File: config.mk
export PLATFORM = ihp-sg13g2
export DESIGN_NAME = ex_wb_stage
export DESIGN_NICKNAME = d
export VERILOG_FILES = /design/src/rtl/ex_wb_stage.sv
export SDC_FILE = /design/constraint.sdc
export NUM_CORES = 1
export LEC_CHECK = 0
export ABC_AREA = 1
export ABC_CLOCK_PERIOD_IN_PS = 1900
export BUFFER_PORTS_ARGS = -buffer_cell sg13g2_buf_2
export CORE_ASPECT_RATIO = 1.1
export CORE_MARGIN = 22
export CORE_UTILIZATION = 45
export CTS_CLUSTER_DIAMETER = 80
export DETAILED_ROUTE_END_ITERATION = 10
export GPL_TIMING_DRIVEN = 0
export PLACE_DENSITY = 0.62
export SLEW_MARGIN = 30
export SYNTH_ARGS = -nofsm -noshare
export SYNTH_HDL_FRONTEND = slang
export SYNTH_SLANG_ARGS = --single-unit
File: constraint.sdc
create_clock -name Clk -period 1.9 [get_ports Clk]
set_input_delay 0.095 -clock Clk [delete_from_list [all_inputs] [get_ports Clk]]
set_output_delay 0.095 -clock Clk [all_outputs]
set_load 0.01 [all_outputs]
File: src/rtl/ex_wb_stage.sv
// Execute stage plus EX/WB pipeline register.
// Single-cycle ALU ops complete on the next edge. MUL runs an iterative
// shift-add multiply, one multiplier bit per edge. It stalls upstream through
// Busy for DATA_W cycles. The registered EX/WB outputs also feed the
// forwarding unit's compare.
module ex_wb_stage #(
  parameter int DATA_W  = 8,
  parameter int SHAMT_W = 3
) (
  input  logic              Clk,
  input  logic              Reset_n,
  input  logic              In_Valid,
  input  logic              Flush,
  input  logic [2:0]        ID_EX_Alu_Op,
  input  logic [DATA_W-1:0] ID_EX_Read_Data1,
  input  logic [DATA_W-1:0] ID_EX_Read_Data2,
  input  logic [2:0]        ID_EX_Write_Reg_Num,
  input  logic              ID_EX_RegWrite,
  input  logic              Fwd_signal,
  output logic              Busy,
  output logic              EX_WB_Valid,
  output logic              EX_WB_RegWrite,
  output logic [2:0]        EX_WB_Write_Reg_Num,
  output logic [DATA_W-1:0] EX_WB_Write_Data
);

  localparam logic [2:0] OP_ADD = 3'b000;
  localparam logic [2:0] OP_SUB = 3'b001;
  localparam logic [2:0] OP_AND = 3'b010;
  localparam logic [2:0] OP_OR  = 3'b011;
  localparam logic [2:0] OP_XOR = 3'b100;
  localparam logic [2:0] OP_SHL = 3'b101;
  localparam logic [2:0] OP_SHR = 3'b110;
  localparam logic [2:0] OP_MUL = 3'b111;

  typedef enum logic {
    IDLE = 1'b0,
    MUL  = 1'b1
  } state_t;

  state_t              state_reg, state_next;
  logic [SHAMT_W-1:0]  count_reg, count_next;
  logic [DATA_W-1:0]   mcand_reg, mcand_next;
  logic [DATA_W-1:0]   mplier_reg, mplier_next;
  logic [DATA_W-1:0]   acc_reg, acc_next;
  logic [2:0]          dest_reg, dest_next;
  logic                rw_reg, rw_next;

  logic                valid_reg, valid_next;
  logic                regwrite_reg, regwrite_next;
  logic [2:0]          wnum_reg, wnum_next;
  logic [DATA_W-1:0]   wdata_reg, wdata_next;

  logic [DATA_W-1:0]   op_a;
  logic [DATA_W-1:0]   op_b;
  logic [SHAMT_W-1:0]  shamt;
  logic [DATA_W-1:0]   alu_result;
  logic [DATA_W-1:0]   acc_step;
  logic                last_step;

  // Operand A is forwarded from the registered EX/WB result when requested.
  always_comb begin
    op_a  = Fwd_signal ? wdata_reg : ID_EX_Read_Data1;
    op_b  = ID_EX_Read_Data2;
    shamt = op_b[SHAMT_W-1:0];
  end

  // Single-cycle ALU; MUL is handled by the iterative datapath instead.
  always_comb begin
    alu_result = '0;
    case (ID_EX_Alu_Op)
      OP_ADD:  alu_result = op_a + op_b;
      OP_SUB:  alu_result = op_a - op_b;
      OP_AND:  alu_result = op_a & op_b;
      OP_OR:   alu_result = op_a | op_b;
      OP_XOR:  alu_result = op_a ^ op_b;
      OP_SHL:  alu_result = op_a << shamt;
      OP_SHR:  alu_result = op_a >> shamt;
      default: alu_result = '0;
    endcase
  end

  // One shift-add step; the final step's sum is the product written back.
  always_comb begin
    acc_step  = acc_reg + (mplier_reg[0] ? mcand_reg : '0);
    last_step = (count_reg == SHAMT_W'(DATA_W - 1));
  end

  // Next-state and EX/WB load logic; Flush overrides everything else.
  always_comb begin
    state_next    = state_reg;
    count_next    = count_reg;
    mcand_next    = mcand_reg;
    mplier_next   = mplier_reg;
    acc_next      = acc_reg;
    dest_next     = dest_reg;
    rw_next       = rw_reg;
    valid_next    = 1'b0;
    regwrite_next = 1'b0;
    wnum_next     = wnum_reg;
    wdata_next    = wdata_reg;

    case (state_reg)
      IDLE: begin
        if (!Flush && In_Valid) begin
          if (ID_EX_Alu_Op == OP_MUL) begin
            state_next  = MUL;
            count_next  = '0;
            mcand_next  = op_a;
            mplier_next = op_b;
            acc_next    = '0;
            dest_next   = ID_EX_Write_Reg_Num;
            rw_next     = ID_EX_RegWrite;
          end else begin
            valid_next    = 1'b1;
            regwrite_next = ID_EX_RegWrite;
            wnum_next     = ID_EX_Write_Reg_Num;
            wdata_next    = alu_result;
          end
        end
      end
      MUL: begin
        if (Flush) begin
          state_next = IDLE;
        end else begin
          acc_next    = acc_step;
          mcand_next  = mcand_reg << 1;
          mplier_next = mplier_reg >> 1;
          count_next  = count_reg + SHAMT_W'(1);
          if (last_step) begin
            state_next    = IDLE;
            valid_next    = 1'b1;
            regwrite_next = rw_reg;
            wnum_next     = dest_reg;
            wdata_next    = acc_step;
          end
        end
      end
      default: state_next = IDLE;
    endcase
  end

  // State, multiplier and EX/WB registers with asynchronous clear.
  always_ff @(posedge Clk or negedge Reset_n) begin
    if (!Reset_n) begin
      state_reg    <= IDLE;
      count_reg    <= '0;
      mcand_reg    <= '0;
      mplier_reg   <= '0;
      acc_reg      <= '0;
      dest_reg     <= '0;
      rw_reg       <= 1'b0;
      valid_reg    <= 1'b0;
      regwrite_reg <= 1'b0;
      wnum_reg     <= '0;
      wdata_reg    <= '0;
    end else begin
      state_reg    <= state_next;
      count_reg    <= count_next;
      mcand_reg    <= mcand_next;
      mplier_reg   <= mplier_next;
      acc_reg      <= acc_next;
      dest_reg     <= dest_next;
      rw_reg       <= rw_next;
      valid_reg    <= valid_next;
      regwrite_reg <= regwrite_next;
      wnum_reg     <= wnum_next;
      wdata_reg    <= wdata_next;
    end
  end

  // Outputs come straight from registers.
  always_comb begin
    Busy                = (state_reg == MUL);
    EX_WB_Valid         = valid_reg;
    EX_WB_RegWrite      = regwrite_reg;
    EX_WB_Write_Reg_Num = wnum_reg;
    EX_WB_Write_Data    = wdata_reg;
  end

endmodule

Word-level counts from Yosys, hierarchy flattened
Cells that the tools add are included.
Storage, ports and cells
  output and inout bits: 14
  input port bits: 28
  bits in registers: 45
  logic and storage cells: 84
Operators by class
  shift-type cells: 2
  reduce and logical (&&, ||, !) cells: 6
  bitwise logic cells: 4
  muxes and demuxes: 44
  equality and inequality tests: 13
  add/subtract/negate cells: 4
Operators by type and width (number)
  2-to-1 mux 8 bit: 15
  case mux 8 bit (2 select lines): 4
  case mux 8 bit (7 select lines): 1
  2-to-1 mux 3 bit: 7
  adder 8 bit: 2
  equality test 3 bit, second input constant: 5
  2-to-1 mux 1 bit: 12
  case mux 3 bit (2 select lines): 2
  AND 8 bit: 1
  inequality test 2 bit, second input constant: 4
  bitwise OR 8 bit: 1
  << shifter 8 x 3 -> 8 bit: 1
  >> shifter 8 x 3 -> 8 bit: 1
  subtractor 8 bit: 1
  XOR 8 bit: 1
  equality test 3 x 2 -> 1 bit, second input constant: 2
  case mux 1 bit (2 select lines): 3
  AND reduction 3 bit: 2
  AND reduction 4 bit: 1
  adder 3 x 1 -> 3 bit, second input constant: 1
  equality test 3 x 1 -> 1 bit, second input constant: 1
  zero test 3 bit: 1
  inequality test 2 x 1 -> 1 bit, second input constant: 1
  logical AND 1 bit: 1
  other kinds (2): 2

Logic depth before layout (Yosys ltp)
Gate-level depths: netlist (run 1).
  word-level depth: 6
  gate-level depth with buffers: 20
  gate-level depth less buffers: 20

Worst setup path before layout (run 1)
Ideal clock, no wire load.
  kind: register -> register
  start: reg mplier_reg[0]
  end: reg wdata_reg[7], in the netlist EX_WB_Write_Data[7]
  arrival time: 1.377 ns
  setup slack: 0.402 ns
  library setup time: 0.121 ns
  buffers on the path: 0
  stages on the path, launching flop included: 20
  period minus slack after synthesis: 1.498 ns
  data required time: 1.779 ns
  cells stage by stage: dfrbpq_1 > inv_1 > nor3_2 > inv_1 > nor2_1 > nor2b_1 > nand2b_1 > o21ai_1 > nand2_1 > nand2_1 > nand2_1 > nand2_1 > nand2_1 > nand2_1 > nand2_1 > nand2_1 > a21oi_1 > o21ai_1 > and2_1 > a21oi_2
On the way
  longest elaborated chain between the ends: 5
Ends and longest elaborated chain
  from (decl): line 44  | logic [DATA_W-1:0] mplier_reg, mplier_next;
  from (signal assigned): line 161  | mplier_reg <= mplier_next;
  2-to-1 mux 8 bit: line 85  | acc_step = acc_reg + (mplier_reg[0] ? mcand_reg : '0);
  adder 8 bit: line 85
  2-to-1 mux 8 bit: line 130  | if (last_step) begin
  2-to-1 mux 8 bit: line 123  | if (Flush) begin
  case mux 8 bit (2 select lines): line 103  | case (state_reg)
  to (signal assigned): line 168  | wdata_reg <= wdata_next;
  to (decl): line 52  | logic [DATA_W-1:0] wdata_reg, wdata_next;
Every way passes these cells. The select of a mux whose other input is x is not followed.
A chain may end at the register's enable or synchronous reset.

Final worst setup path (run 1)
  start: in Fwd_signal
  end: reg wdata_reg[7], in the netlist EX_WB_Write_Data[7]
On the way
  longest elaborated chain between the ends: 6
Ends and longest elaborated chain
  from (decl): line 19  | input logic Fwd_signal,
  2-to-1 mux 8 bit *: line 63  | op_a = Fwd_signal ? wdata_reg : ID_EX_Read_Data1;
  subtractor 8 bit, or another cell as far along: line 73  | OP_SUB: alu_result = op_a - op_b;
  case mux 8 bit (7 select lines) *: line 71  | case (ID_EX_Alu_Op)
  2-to-1 mux 8 bit *: line 106  | if (ID_EX_Alu_Op == OP_MUL) begin
  2-to-1 mux 8 bit *: line 105  | if (!Flush && In_Valid) begin
  case mux 8 bit (2 select lines) *: line 103
Every way passes the cells marked *; elsewhere a longest branch is shown, timed or not. The select of a mux whose other input is x is not followed.

==> results.sh, run 1 <==
export IMPL_power_w=0.00288
export IMPL_grt_max_degree=9
export IMPL_antenna_left=0
export IMPL_layout_commonest_cell="nand2_1"
export IMPL_io_pins=42
export IMPL_status="complete, no violations"
export IMPL_firstDrtPassIters=4
export IMPL_fp_dieH_um=167
export IMPL_area_growth_pct=11.0
export IMPL_p_leak_nw=435
export IMPL_initial_core_util_pct=46.0
export IMPL_detail_route_drc_violations=0
export IMPL_final_nets=598
export IMPL_design_area_um2=6870
export IMPL_hold_end="dest_reg[2]$_DFFE_PN0P_"
export IMPL_h_tree_depth=3
export IMPL_min_period_ns=1.79
export IMPL_ys_flop_type="dfrbpq_1"
export IMPL_path_cells="buf_4, buf_1, inv_2, a21oi_2, nand3_1, a21oi_2, o21ai_1, nand2_2, nand2_2, nand2_2, nand2_2, nand2_2, nand2_2, nand2_2, nand2_2, nand2_2, nand3_1, nand2_1, nand2_2, a21oi_2"
export IMPL_clk_pin_slew_worst_paths_ns=0.05
export IMPL_rows=32
export IMPL_cp_top_family="simple AND/OR/NAND/NOR gates"
export IMPL_ys_types=28
export IMPL_syn_num_nets=526
export IMPL_dp_hpwl_um=12100
export IMPL_seqPwrFrac_pct=59.7
export IMPL_ys_warn_count=1
export IMPL_fillerInstances=839
export IMPL_fin_skew_ns=0.00680
export IMPL_cp_common_cell="nand2_2"
export IMPL_drt_wl_total_um=14900
export IMPL_synth_xor_area_share_pct=3.52
export IMPL_r2r_start="mplier_reg[0]$_DFFE_PN0P_"
export IMPL_pwr_share_clk_pct=13.8
export IMPL_grt_util_all_layers_pct=7.87
export IMPL_swShare_pct=27.0
export IMPL_placed_cells=558
export IMPL_cap_violations=0
export IMPL_mostFrequentLayoutCells="nand2_1, o21ai_1, inv_1, nor2_1, dfrbpq_1"
export IMPL_insertion_delay_ns=0.24
export IMPL_antenna_found_initial=0
export IMPL_max_stage_delay_ns=0.24
export IMPL_cellPowerDensity_nw_per_um2=419
export IMPL_die_area_um2=26000
export IMPL_cp_buffers_inverters=3
export IMPL_instances_no_fill=571
export IMPL_synth_comb_area_leader="simple AND/OR/NAND/NOR gates"
export IMPL_synthMuxAreaShare_pct=3.52
export IMPL_busiest_layer="Metal2"
export IMPL_overflow=0
export IMPL_via_count=3632
export IMPL_ir_drop_uv=6510
export IMPL_critPathRequiredTime_ns=2.02
export IMPL_grt_use_metal2_pct=20.7
export IMPL_grtUsagemetal4_pct=0
export IMPL_intPower_w=0.00210
export IMPL_setup_viol=0
export IMPL_path_max_fanout=8
export IMPL_syn_area_um2=6190
export IMPL_regArea_um2=2210
export IMPL_worstMarginPinSlew_ns=0.519
export IMPL_clockRootBuffer="buf_4"
export IMPL_die_width_um=156
export IMPL_wire_per_inst_um=26.0
export IMPL_min_delay_start="ID_EX_Write_Reg_Num[2]"
export IMPL_finalCritPeriodShare_pct=94.4
export IMPL_clockBufferDepth=2
export IMPL_relSlewSlack_pct=79.3
export IMPL_syn_avg_cell_area_um2=12.4
export IMPL_min_path_cells=3
export IMPL_clkSinkCount=45
export IMPL_place_ws_ns=-0.151
export IMPL_grt_pass1_wl_um=23200
export IMPL_drt_iter0_drc=257
export IMPL_tritoncts="built"
export IMPL_rsz0062_at_grt="yes"
export IMPL_drv_fanout=0
export IMPL_worstPathArrival_ns=1.91
export IMPL_taps=0
export IMPL_avgViaCountPerCell=6.36
export IMPL_slowest_stage="a21oi_2"
export IMPL_gp_congestion=0.474
export IMPL_ys_seq_area_share_pct=35.6
export IMPL_worst_setup_path_type="in2reg"
export IMPL_end_kind="register"
export IMPL_final_max_slew_violation_count=0
export IMPL_synth_compound_area_share_pct=21.3
export IMPL_cts_buffers=9
export IMPL_grt_pass1_vias=3486
export IMPL_drive_above_1_share_pct=13.8
export IMPL_grtUsagemetal3_pct=11.7
export IMPL_hold_path_class="in2reg"
export IMPL_r2r_end="EX_WB_Write_Data[7]$_DFFE_PN0P_"
export IMPL_synthSimpleGateAreaFrac_pct=28.0
export IMPL_dpl_instance_area_um2=6690
export IMPL_syn_inst=498
export IMPL_ys_ff_latch=45
export IMPL_multi_input_area_um2=3510
export IMPL_power_switching_w=0.000776
export IMPL_power_frac_comb_pct=26.5
export IMPL_start_kind="input pin"
export IMPL_port_buffers=36
export IMPL_r2r_slack_ns=0.15
export IMPL_worst_slack_ns=0.106
export IMPL_r2r_cells=19
export IMPL_holdWs_ns=0.0566
export IMPL_n_antenna_cell=0
export IMPL_finalHoldViolCount=0
export IMPL_fmax_ghz=0.557
export IMPL_fp_coreArea_um2=13500
-- worst reg2reg max path: stages (launching register included) --
cell and delay (ns):
dfrbpq_2 0.21, inv_1 0.06, nor3_2 0.13, inv_2 0.06, nor2_2 0.07, nor2b_1 0.05
nand2b_1 0.10, o21ai_1 0.07, nand2_1 0.10, nand2_1 0.06, nand2_1 0.08, nand2_1 0.08
nand2_1 0.07, nand2_1 0.07, nand2_1 0.06, nand2_1 0.05, a21oi_1 0.07, o21ai_1 0.07
and2_1 0.13, a21oi_2 0.06
-- layout make-up --
class	count	share of cell area [%]
plain buffers	20	2.56
clock buffers	9	1.90
clock inverters	3	0.238
inverters	59	4.78
multi-input cells	374	51.0
flip-flops and latches	45	32.1
repair buffers	61	7.39
-- per-stage QoR --
stage               util (%)  setup TNS [ns]
floorplan                  -               0
global placement        48.4               0
detailed placement      49.7          -0.483
CTS                     50.8               0
global route            51.0         -0.0672
finish                  51.0               0
-- power groups by stage --
stage	clock [W]	sequential (W)	combinational [W]
finish	0.000398	0.00172	0.000762
global route	0.000441	0.00174	0.000853
CTS	0.000402	0.00172	0.000754
detailed placement	0	0.00173	0.000754
global placement	0	0.00172	0.000721
floorplan	0	0.00172	0.000519
-- cell families after synthesis --
| kind of cell | count (synthesis) |
|---|---|
| flip-flops | 45 |
| AO/OA/AOI/OAI | 135 |
| multiplexers | 12 |
| XOR/XNOR | 15 |
| buffers and inverters | 79 |
| AND/OR/NAND/NOR | 212 |
-- how the worst max path moves through the flow --
stage,start,end,slack [ns],cells past startpoint
floorplan,mplier_reg[0]$_DFFE_PN0P_,EX_WB_Write_Data[7]$_DFFE_PN0P_,0.40,19
global placement,ID_EX_Alu_Op[1],EX_WB_Write_Data[7]$_DFFE_PN0P_,0.04,19
detailed placement,Fwd_signal,EX_WB_Write_Data[7]$_DFFE_PN0P_,-0.15,20
CTS,Fwd_signal,EX_WB_Write_Data[7]$_DFFE_PN0P_,0.11,20
global route,mplier_reg[0]$_DFFE_PN0P_,EX_WB_Write_Data[7]$_DFFE_PN0P_,-0.04,19
finish,Fwd_signal,EX_WB_Write_Data[7]$_DFFE_PN0P_,0.11,20
-- cell usage after synthesis, types with 9 or more instances --
cell type	count	area share [%]
nand2_2	13	2.3
buf_1	15	1.8
o21ai_1	62	9.1
nor2_1	46	5.4
dfrbpq_1	45	36
nand3_1	23	3.4
a21oi_1	46	6.7
mux2_1	12	3.5
a22oi_1	12	2.1
nor2b_1	9	1.3
nand2b_1	15	2.2
inv_1	56	4.9
xnor2_1	14	3.3
nand2_1	85	10
-- per-layer routing --
layer	wire length [um]	up-vias	part of all wire, %
Metal3	6290	115	42
Metal2	7980	1691	54
Metal5	0	-	0
Metal1	-	1826	-
Metal4	591	0	4.0
-- timing repair --
| action | in CTS | in global routing |
|---|---|---|
| hold buffers | 0 | 0 |
| setup buffers | 0 | 1 |
| setup endpoints to repair | 0 | 5 |
| resized for setup | 0 | 6 |
Note: power is estimated with default switching activity, not from simulation.
==> run 2: changes to the inputs <==
--- a/config.mk
+++ b/config.mk
@@ -8,13 +8,15 @@
 export ABC_AREA = 1
 export ABC_CLOCK_PERIOD_IN_PS = 1900
 export BUFFER_PORTS_ARGS = -buffer_cell sg13g2_buf_2
+export CELL_PAD_IN_SITES_DETAIL_PLACEMENT = 0
+export CELL_PAD_IN_SITES_GLOBAL_PLACEMENT = 1
 export CORE_ASPECT_RATIO = 1.1
 export CORE_MARGIN = 22
 export CORE_UTILIZATION = 45
 export CTS_CLUSTER_DIAMETER = 80
 export DETAILED_ROUTE_END_ITERATION = 10
 export GPL_TIMING_DRIVEN = 0
-export PLACE_DENSITY = 0.62
+export PLACE_DENSITY = 0.79
 export SLEW_MARGIN = 30
 export SYNTH_ARGS = -nofsm -noshare
 export SYNTH_HDL_FRONTEND = slang
==> run 2 against run 1 <==
Effect of this change:
- via count decreased by 1.6%
- first-iteration DRC count decreased by 26%
- sequential share of layout area about the same
- register-to-register slack improved by 0.04 ns
- largest cell class unchanged
==> results.sh, run 2 (same netlist as run 1, synthesis figures left out) <==
export IMPL_detail_route_drc_violations=0
export IMPL_min_period_ns=1.73
export IMPL_cp_endpoint="EX_WB_Write_Data[1]$_DFFE_PN0P_"
export IMPL_die_area_um2=26000
export IMPL_fp_coreArea_um2=13500
export IMPL_port_buffers=36
export IMPL_p_leak_nw=436
export IMPL_insertion_delay_ns=0.23
export IMPL_worstPathArrival_ns=1.85
export IMPL_finalCritPeriodShare_pct=91.0
export IMPL_grt_pass1_wl_um=22700
export IMPL_worstMarginPinSlew_ns=0.537
export IMPL_critPathRequiredTime_ns=2.02
export IMPL_grt_util_all_layers_pct=7.75
export IMPL_rsz0062_at_grt="no"
export IMPL_fillerInstances=836
export IMPL_worst_slack_ns=0.171
export IMPL_drt_wl_total_um=14700
export IMPL_io_pins=42
export IMPL_path_max_fanout=8
export IMPL_power_w=0.00287
export IMPL_hold_path_class="in2reg"
export IMPL_fin_skew_ns=0.00460
export IMPL_pwr_share_clk_pct=13.7
export IMPL_layout_commonest_cell="nand2_1"
export IMPL_r2r_slack_ns=0.19
export IMPL_clkSinkCount=45
export IMPL_power_switching_w=0.000770
export IMPL_tritoncts="built"
export IMPL_fp_dieH_um=167
export IMPL_wire_per_inst_um=25.7
export IMPL_final_max_slew_violation_count=0
export IMPL_clockRootBuffer="buf_4"
export IMPL_gp_congestion=0.469
export IMPL_drt_iter0_drc=190
export IMPL_crit_start="Fwd_signal"
export IMPL_clockBufferDepth=2
export IMPL_path_cells="buf_4, buf_1, inv_4, a21oi_1, inv_1, nand2_1, nand2_1, a22oi_1, nand2b_1, nand4_1, o21ai_1, a21oi_1, a21o_1"
export IMPL_status="complete, no violations"
export IMPL_grt_max_degree=9
export IMPL_relSlewSlack_pct=78.6
export IMPL_hold_buffers=0
export IMPL_die_width_um=156
export IMPL_max_stage_delay_ns=0.29
export IMPL_grt_pass1_vias=3477
export IMPL_h_tree_depth=3
export IMPL_swShare_pct=26.8
export IMPL_place_ws_ns=-0.169
export IMPL_r2r_start="mcand_reg[0]$_DFFE_PN0P_"
export IMPL_dpl_instance_area_um2=6690
export IMPL_overflow=0
export IMPL_cap_violations=0
export IMPL_design_area_um2=6880
export IMPL_clk_pin_slew_worst_paths_ns=0.04
export IMPL_end_kind="register"
export IMPL_r2r_cells=19
export IMPL_cts_buffers=9
export IMPL_fmax_ghz=0.579
export IMPL_setup_viol=0
export IMPL_rows=32
export IMPL_taps=0
export IMPL_area_growth_pct=11.1
export IMPL_final_nets=599
export IMPL_worst_setup_path_type="in2reg"
export IMPL_drive_above_1_share_pct=13.8
export IMPL_finalHoldViolCount=0
export IMPL_avgViaCountPerCell=6.25
export IMPL_power_frac_comb_pct=26.5
export IMPL_ir_drop_uv=3990
export IMPL_drv_fanout=0
export IMPL_n_antenna_cell=0
export IMPL_cellPowerDensity_nw_per_um2=418
export IMPL_intPower_w=0.00210
export IMPL_slowest_stage="a21oi_1"
export IMPL_r2r_end="EX_WB_Write_Data[7]$_DFFE_PN0P_"
export IMPL_mostFrequentLayoutCells="nand2_1, o21ai_1, inv_1, nor2_1, a21oi_1"
export IMPL_dp_hpwl_um=12000
export IMPL_start_kind="input pin"
export IMPL_antenna_found_initial=0
export IMPL_antenna_left=0
export IMPL_seqPwrFrac_pct=59.7
export IMPL_firstDrtPassIters=4
export IMPL_via_count=3574
export IMPL_initial_core_util_pct=46.0
-- run 2: changes by cell type in the layout (fill, tap and decap cells not counted), sizes merged --
cell / before / now
buf: 90 / 91
-- run 2: cell type report --
class | instances | area, um^2 | area share, %
Inverter | 59 | 330 | 4.80
Sequential cell | 45 | 2210 | 32.1
Clock buffer | 9 | 131 | 1.90
Timing Repair Buffer | 62 | 517 | 7.52
Buffer | 20 | 176 | 2.56
Clock inverter | 3 | 16.3 | 0.237
Multi-Input combinational cell | 374 | 3500 | 50.9
-- run 2: per-stage QoR --
step / instances / util [%] / hold WS, ns / TNS (ns)
floorplan: 498 / - / 0.192 / 0
global placement: 534 / 48.4 / 0.279 / -0.000421
detailed placement: 557 / 49.6 / 0.284 / -0.636
CTS: 569 / 50.7 / 0.0468 / 0
global route: 572 / 51.1 / 0.0434 / 0
finish: 572 / 51.1 / 0.0597 / 0
-- run 2: how the worst min path moves through the flow --
stage	from	to	slack (ns)	cells after the start
final	ID_EX_RegWrite	EX_WB_RegWrite$_DFF_PN0_	0.06	3
after global routing	ID_EX_RegWrite	EX_WB_RegWrite$_DFF_PN0_	0.04	3
after CTS	ID_EX_RegWrite	EX_WB_RegWrite$_DFF_PN0_	0.05	3
after detailed placement	dest_reg[1]$_DFFE_PN0P_	dest_reg[1]$_DFFE_PN0P_	0.28	2
after global placement	dest_reg[2]$_DFFE_PN0P_	dest_reg[2]$_DFFE_PN0P_	0.28	2
after floorplan	Reset_n	Busy$_DFF_PN0_	0.19	0
-- run 2: worst max-delay path, delay by kind of cell --
kind	cells	cell delay (ns)
AOI/OAI and AO/OA	5	0.78
buffers and inverters	4	0.57
and+or+nand+nor	4	0.41
-- run 2: timing repair --
item                                    in CTS  in global routing
resized for setup                            0                  7
endpoints found under the setup margin       0                  6
setup buffers                                0                  3
-- run 2: power groups by stage --
| stage | Sequential [W] | Combinational (W) | Clock, W |
|---|---|---|---|
| final | 0.00172 | 0.000762 | 0.000395 |
| after global routing | 0.00174 | 0.000858 | 0.000430 |
| after CTS | 0.00172 | 0.000756 | 0.000400 |
| after detailed placement | 0.00173 | 0.000755 | 0 |
| after global placement | 0.00172 | 0.000723 | 0 |
| after floorplan | 0.00172 | 0.000519 | 0 |
-- run 2: per-layer routing --
layer   track usage (%)  vias to the layer above  routed length (um)
Metal2             20.9                     1623                7770
Metal4            0.191                        0                 856
Metal1                -                     1829                   -
Metal5                0                        -                   0
Metal3             11.0                      122                6050
